$ cat src/rtl/mux_uart_rx.sv
// Receive half of diagnostic MUX 0: async 8N1 deserialiser feeding a small FIFO,
// polled over the CPU6 bus. Define MUX_RX_PARITY_EN for an even-parity bit (11-bit frames).
module mux_uart_rx #(
  parameter int          CLK_DIV    = 16,
  parameter logic [18:0] BASE_ADDR  = 19'h3f200,
  parameter int          FIFO_DEPTH = 4
) (
  input  logic        clock,
  input  logic        reset,
  input  logic [18:0] address,
  input  logic        read_en,
  output logic [7:0]  data_out,
  input  logic        tx_ready,
  input  logic        rx,
  output logic        rx_irq
);

  localparam int TW = $clog2(CLK_DIV);
  localparam int PW = (FIFO_DEPTH > 1) ? $clog2(FIFO_DEPTH) : 1;
  localparam logic [TW-1:0] T_FULL   = TW'(CLK_DIV - 1);
  localparam logic [TW-1:0] T_HALF   = TW'(CLK_DIV / 2 - 1);
  localparam logic [TW-1:0] T_ONE    = TW'(1);
  localparam logic [PW-1:0] PTR_ONE  = PW'(1);
  localparam logic [PW:0]   CNT_ONE  = (PW + 1)'(1);
  localparam logic [PW:0]   CNT_FULL = (PW + 1)'(FIFO_DEPTH);
  localparam logic [18:0]   DATA_ADDR = BASE_ADDR + 19'd1;

  typedef enum logic [2:0] {
    S_IDLE,
    S_START,
    S_DATA,
    S_PARITY,
    S_STOP
  } state_t;

  logic          rx_meta_q, rx_sync_q;
  logic [1:0]    settle_q;
  logic          armed_q;

  state_t        state_q;
  logic [TW-1:0] timer_q;
  logic [2:0]    bit_idx_q;
  logic [7:0]    shift_q;

  logic [7:0]    mem_q [FIFO_DEPTH];
  logic [PW-1:0] wr_ptr_q, rd_ptr_q;
  logic [PW:0]   count_q, count_d;

  logic          framing_err_q, overrun_q;
  logic          rx_irq_q;

  logic          timer_full, stop_tick;
  logic          stat_sel, data_sel, status_clr;
  logic          fifo_nonempty, fifo_full;
  logic          push, pop, push_ok;
  logic          framing_new, overrun_new;
  logic          parity_err_w, par_bad_w;
  logic [7:0]    status_w;

  // Input synchroniser; the line is only trusted once real samples reach rx_sync_q
  always_ff @(posedge clock or posedge reset) begin
    if (reset) begin
      rx_meta_q <= 1'b1;
      rx_sync_q <= 1'b1;
      settle_q  <= 2'd0;
      armed_q   <= 1'b0;
    end else begin
      rx_meta_q <= rx;
      rx_sync_q <= rx_meta_q;
      if (!settle_q[1])
        settle_q <= settle_q + 2'd1;
      armed_q <= armed_q | (settle_q[1] & rx_sync_q);
    end
  end

  assign timer_full = (timer_q == T_FULL);
  assign stop_tick  = (state_q == S_STOP) && timer_full;

`ifdef MUX_RX_PARITY_EN
  logic par_bad_q;
  logic parity_err_q;
  logic parity_new;

  assign parity_new   = (state_q == S_PARITY) && timer_full && ((^shift_q) != rx_sync_q);
  assign par_bad_w    = par_bad_q;
  assign parity_err_w = parity_err_q;
`else
  assign par_bad_w    = 1'b0;
  assign parity_err_w = 1'b0;
`endif

  // Receiver FSM: IDLE -> START (mid-bit check) -> DATA x8 -> [PARITY] -> STOP
  always_ff @(posedge clock or posedge reset) begin
    if (reset) begin
      state_q   <= S_IDLE;
      timer_q   <= '0;
      bit_idx_q <= 3'd0;
`ifdef MUX_RX_PARITY_EN
      par_bad_q <= 1'b0;
`endif
    end else begin
      case (state_q)
        S_IDLE: begin
          if (armed_q && !rx_sync_q) begin
            state_q <= S_START;
            timer_q <= '0;
          end
        end
        S_START: begin
          if (timer_q == T_HALF) begin
            timer_q   <= '0;
            bit_idx_q <= 3'd0;
`ifdef MUX_RX_PARITY_EN
            par_bad_q <= 1'b0;
`endif
            state_q   <= rx_sync_q ? S_IDLE : S_DATA;
          end else begin
            timer_q <= timer_q + T_ONE;
          end
        end
        S_DATA: begin
          if (timer_full) begin
            timer_q <= '0;
            if (bit_idx_q == 3'd7) begin
`ifdef MUX_RX_PARITY_EN
              state_q <= S_PARITY;
`else
              state_q <= S_STOP;
`endif
            end else begin
              bit_idx_q <= bit_idx_q + 3'd1;
            end
          end else begin
            timer_q <= timer_q + T_ONE;
          end
        end
`ifdef MUX_RX_PARITY_EN
        S_PARITY: begin
          if (timer_full) begin
            timer_q   <= '0;
            par_bad_q <= parity_new;
            state_q   <= S_STOP;
          end else begin
            timer_q <= timer_q + T_ONE;
          end
        end
`endif
        S_STOP: begin
          // Leave at the mid-stop sample so a back-to-back start bit is not missed
          if (timer_full) begin
            timer_q <= '0;
            state_q <= S_IDLE;
          end else begin
            timer_q <= timer_q + T_ONE;
          end
        end
        default: begin
          state_q <= S_IDLE;
          timer_q <= '0;
        end
      endcase
    end
  end

  always_ff @(posedge clock) begin
    if ((state_q == S_DATA) && timer_full)
      shift_q <= {rx_sync_q, shift_q[7:1]};
  end

  assign stat_sel      = (address == BASE_ADDR);
  assign data_sel      = (address == DATA_ADDR);
  assign status_clr    = read_en && stat_sel;
  assign fifo_nonempty = (count_q != '0);
  assign fifo_full     = (count_q == CNT_FULL);
  assign push          = stop_tick && rx_sync_q && !par_bad_w;
  assign pop           = read_en && data_sel && fifo_nonempty;
  assign push_ok       = push && (!fifo_full || pop);
  assign framing_new   = stop_tick && !rx_sync_q;
  assign overrun_new   = push && fifo_full && !pop;

  always_comb begin
    count_d = count_q;
    case ({push_ok, pop})
      2'b10:   count_d = count_q + CNT_ONE;
      2'b01:   count_d = count_q - CNT_ONE;
      default: count_d = count_q;
    endcase
  end

  always_ff @(posedge clock) begin
    if (push_ok)
      mem_q[wr_ptr_q] <= shift_q;
  end

  // FIFO pointers, sticky error flags and the registered interrupt
  always_ff @(posedge clock or posedge reset) begin
    if (reset) begin
      wr_ptr_q      <= '0;
      rd_ptr_q      <= '0;
      count_q       <= '0;
      framing_err_q <= 1'b0;
      overrun_q     <= 1'b0;
      rx_irq_q      <= 1'b0;
    end else begin
      if (push_ok)
        wr_ptr_q <= wr_ptr_q + PTR_ONE;
      if (pop)
        rd_ptr_q <= rd_ptr_q + PTR_ONE;
      count_q  <= count_d;
      rx_irq_q <= (count_d != '0);
      // A status read clears the flags unless a fresh error lands on the same edge
      framing_err_q <= (framing_err_q & ~status_clr) | framing_new;
      overrun_q     <= (overrun_q & ~status_clr) | overrun_new;
    end
  end

`ifdef MUX_RX_PARITY_EN
  always_ff @(posedge clock or posedge reset) begin
    if (reset)
      parity_err_q <= 1'b0;
    else
      parity_err_q <= (parity_err_q & ~status_clr) | parity_new;
  end
`endif

  assign status_w = {3'b000, parity_err_w, overrun_q, framing_err_q, tx_ready, fifo_nonempty};

  always_comb begin
    data_out = 8'h00;
    if (stat_sel)
      data_out = status_w;
    else if (data_sel && fifo_nonempty)
      data_out = mem_q[rd_ptr_q];
  end

  assign rx_irq = rx_irq_q;

endmodule
$ cat config.mk
export PLATFORM = ihp-sg13g2
export DESIGN_NAME = mux_uart_rx
export DESIGN_NICKNAME = d
export VERILOG_FILES = /design/src/rtl/mux_uart_rx.sv
export SDC_FILE = /design/constraint.sdc
export NUM_CORES = 1
export LEC_CHECK = 0
export ABC_AREA = 1
export BUFFER_PORTS_ARGS = -buffer_cell sg13g2_buf_4
export CORE_MARGIN = 24
export CORE_UTILIZATION = 50
export CTS_CLUSTER_SIZE = 5
export DETAILED_ROUTE_END_ITERATION = 8
export PLACE_DENSITY = 0.82
export SLEW_MARGIN = 20
export SYNTH_ARGS = -nofsm -noshare
export SYNTH_HDL_FRONTEND = slang
export SYNTH_SLANG_ARGS = --single-unit
export TNS_END_PERCENT = 100
$ cat constraint.sdc
create_clock -name clock -period 1.7 [get_ports clock]
set_input_delay 0.085 -clock clock [delete_from_list [all_inputs] [get_ports clock]]
set_output_delay 0.085 -clock clock [all_outputs]
set_load 0.05 [all_outputs]
==> impl_results.md, run 1 <==
* Post-Synthesis Cells at 365
* Clock sink count at 65
* Routed len/inst at 21.0 µm
* DR WL Metal3 at approximately 4500 µm
* Clk buf depth at 2
* Syn Area/Cell at 15.6 µm²
* DR DRC count at 0
* Final Wtd Congestion at 0.529
* Setup TNS at 0 ps
* Endpoints failing setup at 0
* Post-CTS Resized at 0
* RSZ-0062 raised after global routing: false
* Sequential area share after synthesis at 56.0%
* Critical-path top delay cell: dfrbpq_1
* N_diodes at 0
* Endpoints failing hold at 0
* Routed vias at 2640
* Most frequent cells after synthesis: nand2_1 (69), dfrbpq_1 (65), o21ai_1 (56)
* Skew-Pair Late Insertion Delay at 330 ps
* #FFs+latches synth at 65
* Placed wire-length estimate at 7810 µm
* Overflow after GRT at 0
* Switch share at 18.8%
* GRT Overall Usage at 6.18%
* Area added between synthesis and finish at 22.8%
* Rel. slew slack at 89.8%
* Max cap viols at 0
* Antenna violations before repair at 0
* DR iter-0 viols at 204
* Pins over their fanout limit at 1
* Num ports at 33
* Number of I/O port buffers at 32
* Min Tclk post-route at 1580 ps
* Syn Std Cell Area at ~0.0057 mm²
* DIE AREA at between 0.02 and 0.025 mm²
* H-tree depth at 4
* Switch Pwr at 700 µW
* Routed Antenna Nets at 0
* Crit-path cells: inv_1 -> buf_1 -> a21o_1 -> a21oi_1 -> nor3_1 -> nand2b_1 -> buf_4
* WP buf/inv at 3
* Metal2 Wirelength at around 5300 µm
* Fraction of layout cells with a size suffix above 1 at between 10% and 20%
* Core area at 0.0109 mm²
* Worst clock skew at 6.27 ps
* Fin cells at 480
* Yosys top cell area share at around 56%
* First-pass GRT wire length at roughly 17000 µm
* Most common cell in the netlist: nand2_1
* Slew Limit Fails at 0
* Sequential share of power at 58.7%
* Clock network fraction of design power at 31.9%
* Slew at the pin closest to its max-slew limit at 256 ps
* Synth top area cells: dfrbpq_1 (56%), o21ai_1 (8.9%), nand2_1 (8.8%)
* FMAX at 633 MHz
* Peak fanout along the critical path at 8
* Worst hold path type: input pin to asynchronous set/reset pin
* Pint at 3.02 mW
* Post-synthesis cell type count at 26
* WP data required at 1620 ps
* TritonCTS Buffers at 17
* Height of the chip at between 150 and 200 µm
* Outcome: complete, but fails checks
* Largest net degree at the start of global routing at 17
* Ys flop type: dfrbpq_1
* Synth area leader: dfrbpq_1
* Vias per Instance at 5.50
* WP data arrival at 1490 ps
* Leakage at 279 nW
* CP peak stage delay at 240 ps
* Critical path capture point type: primary output
* Failing checks: fanout limit
* Vias in the first global route at 2742
* Die W at 155 µm
* Inst Count DP at approximately 450
* Max VDD drop at 9.27 mV
* CTS tree: built
* Max Used Layer: Metal4
* Type of origin of the critical path: flip-flop
* Total Routed Length at slightly above 10000 µm
* Metal4 WL post-DR at 339 µm
* # nets final at 491
* Tap Count at 0
* Crit Path Class: flip-flop to primary output
* Period utilization at 92.9%
* Power Dens Cells at 533 mW/mm²
* Logic pwr share at under 10%
* Yosys Warn Count at 1
* Reg clk slew, reported paths at roughly 30 ps
* Pre-antenna DRT Iters at 4
* Clock root buffer: buf_4
* Num rows at 27
* Crit path max-delay family: buffers and inverters
* Initial Util at 52.3%
cell usage in the layout, fill, tap and decap left out:
cell type	netlist	routed
nand2_2	3	3
nor3_1	8	8
nand3_1	14	14
tiehi	1	40
dfrbpq_1	65	65
nor2_2	4	4
nor4_1	2	2
or3_1	1	1
nand2b_2	1	1
buf_1	6	21
and3_1	1	1
buf_8	0	16
nand2_1	69	69
nand4_1	4	4
nor3_2	1	1
o21ai_1	56	56
dlygate4sd3_1	0	1
inv_1	45	60
nand2b_1	18	18
nor2b_1	2	2
a221oi_1	2	2
xnor2_1	6	6
buf_4	2	33
nor2_1	22	22
nand3b_1	2	2
a21oi_1	23	23
a21o_1	5	5
per-layer routing:
metal   GRT usage [%]  up-vias
Metal1              -     1420
Metal2           15.5     1167
Metal3           9.85       53
Metal4         0.0190        0
Metal5              0        -
power by group through the flow:
stage	logic (mW)	clock network (mW)	registers, mW
4_1_cts	0.350	1.21	2.18
2_1_floorplan	0.235	0	2.21
5_1_grt	0.398	1.29	2.19
3_3_place_gp	0.329	0	2.20
6_report	0.349	1.19	2.18
3_5_place_dp	0.346	0	2.20
final cells by class:
type	count	area (µm²)
fill	570	3890
multi-input combinational	244	2160
inverter	45	245
clock inverter	15	81.6
tie	40	290
clock buffer	17	392
timing repair buffer	54	633
sequential	65	3180
sequential cells by signal, summed over array words and instances, names as in the netlist:
register	cells
rd_ptr_q	2
rx_irq	1
shift_q	8
bit_idx_q	3
wr_ptr_q	2
overrun_q	1
timer_q	4
settle_q	2
mem_q	32
rx_meta_q	1
state_q	3
framing_err_q	1
rx_sync_q	1
count_q	3
armed_q	1
path summary, 6_finish.rpt:
| path | startpoint | to | slack (ps) | depth (start not counted) |
|---|---|---|---|---|
| worst max register to register | timer_q[0] | mem_q[2][7] | 180 | 9 |
| min in group clock | read_en | framing_err_q | 40 | 4 |
| worst max-delay path | rd_ptr_q[0] | data_out[2] | 120 | 7 |
| worst min register to register | rx_meta_q | rx_sync_q | 190 | 0 |
| worst min-delay path | reset | settle_q[1] | 20 | 2 |
| max in group asynchronous | reset | rd_ptr_q[1] | 1380 | 3 |
per-stage QoR:
stage	area, µm²	total power [mW]	utilization (%)	setup slack, ps	hold slack, ps
4_1_cts	6990	3.74	64.2	127	8.76
3_3_place_gp	6500	2.53	59.7	317	188
6_report	6990	3.72	64.2	120	16.8
3_5_place_dp	6500	2.55	59.7	214	186
5_1_grt	6990	3.88	64.2	15.5	2.64
2_1_floorplan	5970	2.44	-	453	136
worst register-to-register path, stage delays in order (launching register included):
cell      delay (ps)
dfrbpq_1         180
nand2_1          100
nor2_1           110
nand2_1          120
nor3_2           190
nand2_2          120
nor3_1           230
buf_1            220
nand2_1           80
o21ai_1           40
cell families (layout without fill, tap and decap cells):
logic type / after synthesis / count (layout) / synth area share (%)
compound gates: 86 / 86 / 14.2
xor+xnor: 6 / 6 / 1.53
buf+inv: 55 / 131 / 5.90
flops: 65 / 65 / 56.0
other cells: 1 / 40 / 0.128
simple gates: 152 / 152 / 22.2
what timing repair did:
action,4_1_cts,5_1_grt
setup buffers,0,0
hold buffers,1,0
setup endpoints to repair,0,0
endpoints found under the hold margin,1,0
No activity file was read; power rests on OpenSTA's default activity.
==> run 2, diff against run 1 <==
--- a/config.mk
+++ b/config.mk
@@ -5,13 +5,14 @@
 export SDC_FILE = /design/constraint.sdc
 export NUM_CORES = 1
 export LEC_CHECK = 0
-export ABC_AREA = 1
+export ABC_AREA = 0
 export BUFFER_PORTS_ARGS = -buffer_cell sg13g2_buf_4
 export CORE_MARGIN = 24
 export CORE_UTILIZATION = 50
-export CTS_CLUSTER_SIZE = 5
+export CTS_CLUSTER_DIAMETER = 80
+export CTS_CLUSTER_SIZE = 4
 export DETAILED_ROUTE_END_ITERATION = 8
-export PLACE_DENSITY = 0.82
+export PLACE_DENSITY = 0.83
 export SLEW_MARGIN = 20
 export SYNTH_ARGS = -nofsm -noshare
 export SYNTH_HDL_FRONTEND = slang
==> run 2 against run 1 <==
Against the previous run:
- the flow still finishes with violations (fanout limit)
- synthesized cell count fell by 33%
- combinational power fell by 41%
- maximum frequency rose by 3.2%
- critical path type is now flip-flop to flip-flop
- critical endpoint is now mem_q[3][2]
- largest power group unchanged
- highest routed layer unchanged
==> impl_results.md, run 2 <==
* Yosys top cell area share at 57.4%
* Syn Std Cell Area at 0.00554 mm²
* Overflow after GRT at 0
* Largest net degree at the start of global routing at 17
* Yosys Warn Count at 1
* Type of origin of the critical path: flip-flop
* R2R depth at 5
* Synth top area cells: dfrbpq_1 (57%), mux2_1 (14%), mux4_1 (5.5%)
* Routed Antenna Nets at 0
* Sequential area share after synthesis at 57.4%
* DR iter-0 viols at 178
* Height of the chip at 153 µm
* Post-Synthesis Cells at 245
* Area added between synthesis and finish at 24.1%
* Hold Path Depth at 4
* Clk buf depth at 2
* Number of I/O port buffers at 32
* Inst Count DP at 326
* Max VDD drop at 7.19 mV
* #FFs+latches synth at 65
* Endpoints failing hold at 0
* Leakage at 287 nW
* Peak fanout along the critical path at 8
* Num ports at 33
* Period utilization at 90.0%
* Metal2 Wirelength at slightly above 5000 µm
* Crit Path Class: flip-flop to flip-flop
* Fraction of layout cells with a size suffix above 1 at between 15 and 20%
* Rel. slew slack at between 80% and 90%
* Min Tclk post-route at 1530 ps
* Reg clk slew, reported paths at about 30 ps
* First-pass GRT wire length at 15100 µm
* Critical-path top delay cell: or4_1
* Failing checks: fanout limit
* Num rows at 27
* Endpoints failing setup at 0
* DR WL Metal3 at approximately 4000 µm
* Worst clock skew at approximately 2.4 ps
* Clock root buffer: buf_4
* Fin cells at 360
* Routed vias at 2128
* CP peak stage delay at 360 ps
* Endpoint of the worst hold path: rx_irq
* Tap Count at 0
* GRT Overall Usage at 5.80%
* Vias in the first global route at ~2200
* Core area at about 0.011 mm²
* Most frequent cells after synthesis: dfrbpq_1 (65), mux2_1 (43), o21ai_1 (14)
* Metal4 WL post-DR at 104 µm
* Setup TNS at 0 ps
* Clock sink count at 65
* Most common cell in the netlist: dfrbpq_1
* Setup repair bufs after CTS at 0
* Outcome: complete, but fails checks
* DIE AREA at 0.0235 mm²
* Slew Limit Fails at 0
* Max cap viols at 0
* Synth area leader: dfrbpq_1
* CTS tree: built
* FMAX at 653 MHz
* Syn Area/Cell at 22.6 µm²
* Max FFs per register at 32
* Sequential share of power at 61.1%
* Top flop regs: mem_q (32), shift_q (8), timer_q (4)
* Final Wtd Congestion at 0.563
* Reg-to-reg setup timing slack at approximately 170 ps
* Top reg by flops: mem_q
* Total Routed Length at 9240 µm
* Crit-path cells: nand2b_1 -> nor3_1 -> nand2_2 -> or4_1 -> mux2_1
* Hold slack final at ~75 ps
* N_diodes at 0
* Pint at 2.97 mW
* Commonest non-fill, non-tap cell in the layout: dfrbpq_1
* Skew-Pair Late Insertion Delay at about 330 ps
* Slew at the pin closest to its max-slew limit at 443 ps
* Initial Util at 51.7%
* Design Power at approximately 3.6 mW
* Post-synthesis cell type count at 31
* Clock network fraction of design power at 33.2%
* Worst R2R Start: state_q[1]
* WP data arrival at 1740 ps
* Routed len/inst at 25.7 µm
* Min-delay src: address[0]
* TritonCTS Buffers at 17
* Pre-antenna DRT Iters at 4
* DR DRC count at 0
* Worst hold path type: input pin to flip-flop
* WP data required at 1910 ps
* Antenna violations before repair at 0
* # nets final at around 370
* Logic pwr share at 5.8%
* RSZ-0062 raised after global routing: false
* Ys flop type: dfrbpq_1
* Die W at about 150 µm
* Cts hold-fix bufs at 1
* Pins over their fanout limit at 1
* Switch share at between 15 and 20%
* Placed wire-length estimate at 6850 µm
* Vias per Instance at about 6
* Switch Pwr at ~600 µW
* Power Dens Cells at 518 mW/mm²
* Post-CTS Resized at 0
* H-tree depth at 4
* Most frequent cells in the layout: dfrbpq_1 (65), mux2_1 (43), tiehi (40), buf_4 (33), inv_1 (28)
* R2r endpoint: mem_q[3][2]
* Critical path capture point type: flip-flop
run 2: cell count changes after synthesis, sizes merged, moves of 13 or more:
cell / previous run / this run
o21ai: 56 / 14
mux2: 0 / 43
nor2: 26 / 8
nand2: 72 / 10
inv: 45 / 13
nand2b: 19 / 6
a21oi: 23 / 3
run 2: area by class of cell:
| class | count | area (µm²) |
|---|---|---|
| Fill cell | 499 | 3850 |
| Sequential cell | 65 | 3180 |
| Multi-Input combinational cell | 162 | 2250 |
| Timing Repair Buffer | 48 | 606 |
| Clock buffer | 17 | 392 |
| Tie cell | 40 | 290 |
| Clock inverter | 15 | 81.6 |
| Inverter | 13 | 70.8 |
run 2: kinds of logic after synthesis:
family          share of synthesized area [%]
flops                                    57.4
xor+xnor                                 2.36
buf+inv                                  1.80
compound gates                           4.61
simple gates                             14.1
mux                                      19.6
other cells                             0.131
run 2: worst max path at each step:
stage	from	endpoint	slack, ps	depth (start not counted)
floorplan	timer_q[0]	mem_q[0][0]	190	5
global placement	address[15]	mem_q[3][6]	270	7
detailed placement	state_q[1]	mem_q[0][6]	210	6
CTS	state_q[1]	mem_q[3][2]	200	5
global route	timer_q[0]	mem_q[3][2]	40	5
finish	state_q[1]	mem_q[3][2]	170	5
run 2: power by group through the flow:
stage	registers (mW)	clock network (mW)	logic [mW]
after floorplan	2.18	0	0.141
after global placement	2.19	0	0.188
after detailed placement	2.20	0	0.198
after CTS	2.18	1.20	0.201
after global routing	2.18	1.28	0.229
final	2.18	1.18	0.205
run 2: routing by layer:
layer   vias to the layer above  track usage (%)  part of all wire (%)
Metal5                        -                0                     0
Metal4                        0                0                   1.1
Metal3                       31             8.88                    43
Metal2                      973             15.0                    56
Metal1                     1124                -                     -
run 2: per-stage QoR:
stage	utilization [%]	worst slack, ps	instance area, µm²
floorplan	-	190	5830
global route	64.1	38.8	6880
finish	64.1	169	6880
detailed placement	59.4	210	6370
global placement	59.4	274	6370
CTS	64.0	198	6860
run 2: worst max-delay path: cells and delay by family (launching register included):
| kind | cells | cell delay (ps) |
|---|---|---|
| simple gates | 4 | 990 |
| mux | 1 | 180 |
| flops | 1 | 240 |
==> run 3, diff against run 2 <==
--- a/config.mk
+++ b/config.mk
@@ -8,11 +8,11 @@
 export ABC_AREA = 0
 export BUFFER_PORTS_ARGS = -buffer_cell sg13g2_buf_4
 export CORE_MARGIN = 24
-export CORE_UTILIZATION = 50
+export CORE_UTILIZATION = 34
 export CTS_CLUSTER_DIAMETER = 80
 export CTS_CLUSTER_SIZE = 4
 export DETAILED_ROUTE_END_ITERATION = 8
-export PLACE_DENSITY = 0.83
+export PLACE_DENSITY = 0.63
 export SLEW_MARGIN = 20
 export SYNTH_ARGS = -nofsm -noshare
 export SYNTH_HDL_FRONTEND = slang
==> run 3 against run 2 <==
Against the previous run:
- the run still ends with fanout limit unresolved
- register-to-register slack better by 50 ps
- critical path type is now flip-flop to primary output
- critical path depth increased by 1
- final area fell by 0.47%
- critical endpoint is now data_out[3]
- core utilization decreased by 21 points
- total power shrank 0.31%
- routed wire length down 3.6%
==> impl_results.md, run 3 (same netlist as run 2, synthesis figures left out) <==
* Worst clock skew at 3.53 ps
* Area added between synthesis and finish at 23.5%
* GRT Overall Usage at 4.15%
* TritonCTS Buffers at 17
* Num rows at 33
* Routed Antenna Nets at 0
* Placed Area at between 0.006 and 0.007 mm²
* # nets final at 368
* Type of origin of the critical path: flip-flop
* Height of the chip at 176 µm
* Rel. slew slack at between 80 and 90%
* Power Dens Cells at 519 mW/mm²
* WP data required at 1620 ps
* Placed wire-length estimate at 6490 µm
* Util after Layout at ~43%
* H-tree depth at 4
* RSZ-0062 raised after global routing: false
* Pins over their fanout limit at 1
* Crit Path Class: flip-flop to primary output
* Vias in the first global route at 2202
* Pre-antenna DRT Iters at 4
* Num ports at 33
* Max FFs per register at 32
* Peak fanout along the critical path at 7
* Failing checks: fanout limit
* Cell area after layout at 0.00685 mm²
* Critical-path top delay cell: and2_1
* Clock root buffer: buf_4
* Setup TNS at 0 ps
* Leakage at 606 nW
* Outcome: complete, but fails checks
* Setup repair bufs after CTS at 0
* Metal4 WL post-DR at 54 µm
* Initial Util at 34.8%
* Most frequent cells in the layout: dfrbpq_1 (65), mux2_1 (43), tiehi (40), buf_4 (33), inv_1 (28)
* Overflow after GRT at 0
* FMAX at about 650 MHz
* N_diodes at 0
* Metal2 Wirelength at about 4700 µm
* Top flop regs: mem_q (32), shift_q (8), timer_q (4)
* Slew Limit Fails at 0
* Tap Count at 0
* DR iter-0 viols at 76
* Crit-path cells: nor3_2 -> nor4_1 -> and2_1 -> a22oi_1 -> inv_1 -> buf_4
* Endpoints failing setup at 0
* First-pass GRT wire length at approximately 14000 µm
* Slew at the pin closest to its max-slew limit at between 400 and 500 ps
* Top reg by flops: mem_q
* Period utilization at 90.4%
* Antenna violations before repair at 0
* Critical path capture point type: primary output
* Cts hold-fix bufs at 1
* Max VDD drop at just over 4 mV
* Routed len/inst at 24.9 µm
* Clock sink count at 65
* Routed vias at 2043
* Clk buf depth at 2
* Endpoints failing hold at 0
* Post-CTS Resized at 0
* Final Wtd Congestion at between 0.5 and 0.6
* Total Routed Length at 8910 µm
* Largest net degree at the start of global routing at 17
* Fraction of layout cells with a size suffix above 1 at ~17%
* Reg clk slew, reported paths at 30 ps
* Number of I/O port buffers at 32
* DR WL Metal3 at 4150 µm
* CP peak stage delay at 260 ps
* Vias per Instance at roughly 5.7
* Hold slack final at 17.3 ps
* DR DRC count at 0
* Core area at between 0.015 and 0.02 mm²
* WP data arrival at about 1500 ps
* Skew-Pair Late Insertion Delay at 330 ps
* Min Tclk post-route at 1540 ps
* Worst hold path type: input pin to flip-flop
* DIE AREA at slightly above 0.03 mm²
* Commonest non-fill, non-tap cell in the layout: dfrbpq_1
* CTS tree: built
* Max cap viols at 0
* Die W at around 180 µm
run 3: metrics by stage:
stage / power (mW) / std cells / setup WS, ps
2_1_floorplan: 2.32 / 284 / 190
3_3_place_gp: 2.38 / 324 / 196
3_5_place_dp: 2.39 / 324 / 197
4_1_cts: 3.58 / 357 / 134
5_1_grt: 3.68 / 357 / 0.410
6_report: 3.56 / 357 / 164
run 3: routing by layer:
layer   vias to the layer above  share of wire (%)  track usage, %
Metal1                     1117                  -               -
Metal2                      914                 53            10.2
Metal3                       12                 47            6.78
Metal4                        0               0.61               0
Metal5                        -                  0               0
run 3: path summary, 6_finish.rpt:
kind	from	endpoint	slack, ps	depth (start not counted)
max	count_q[0]	data_out[3]	160	6
min	read_en	framing_err_q	20	4
max reg2reg	timer_q[0]	mem_q[3][3]	220	5
min reg2reg	rx_meta_q	rx_sync_q	200	0
max in group asynchronous	reset	rd_ptr_q[1]	1330	3
min in group asynchronous	reset	state_q[0]	60	2
run 3: area by class of cell:
class                           count  area (µm²)
Inverter                           13        70.8
Multi-Input combinational cell    162        2250
Timing Repair Buffer               45         573
Fill cell                         946        9080
Clock inverter                     15        81.6
Sequential cell                    65        3180
Tie cell                           40         290
Clock buffer                       17         392
run 3: where the power goes:
group / internal, mW / switching (mW)
sequential: 2.13 / 0.0461
combinational: 0.101 / 0.0965
clock: 0.735 / 0.448
run 3: worst max-delay path, delay by kind of cell (launching register included):
family | cells | cell delay (ps)
DFF | 1 | 250
buffers and inverters | 2 | 190
AOI/OAI and AO/OA | 1 | 110
and+or+nand+nor | 3 | 570
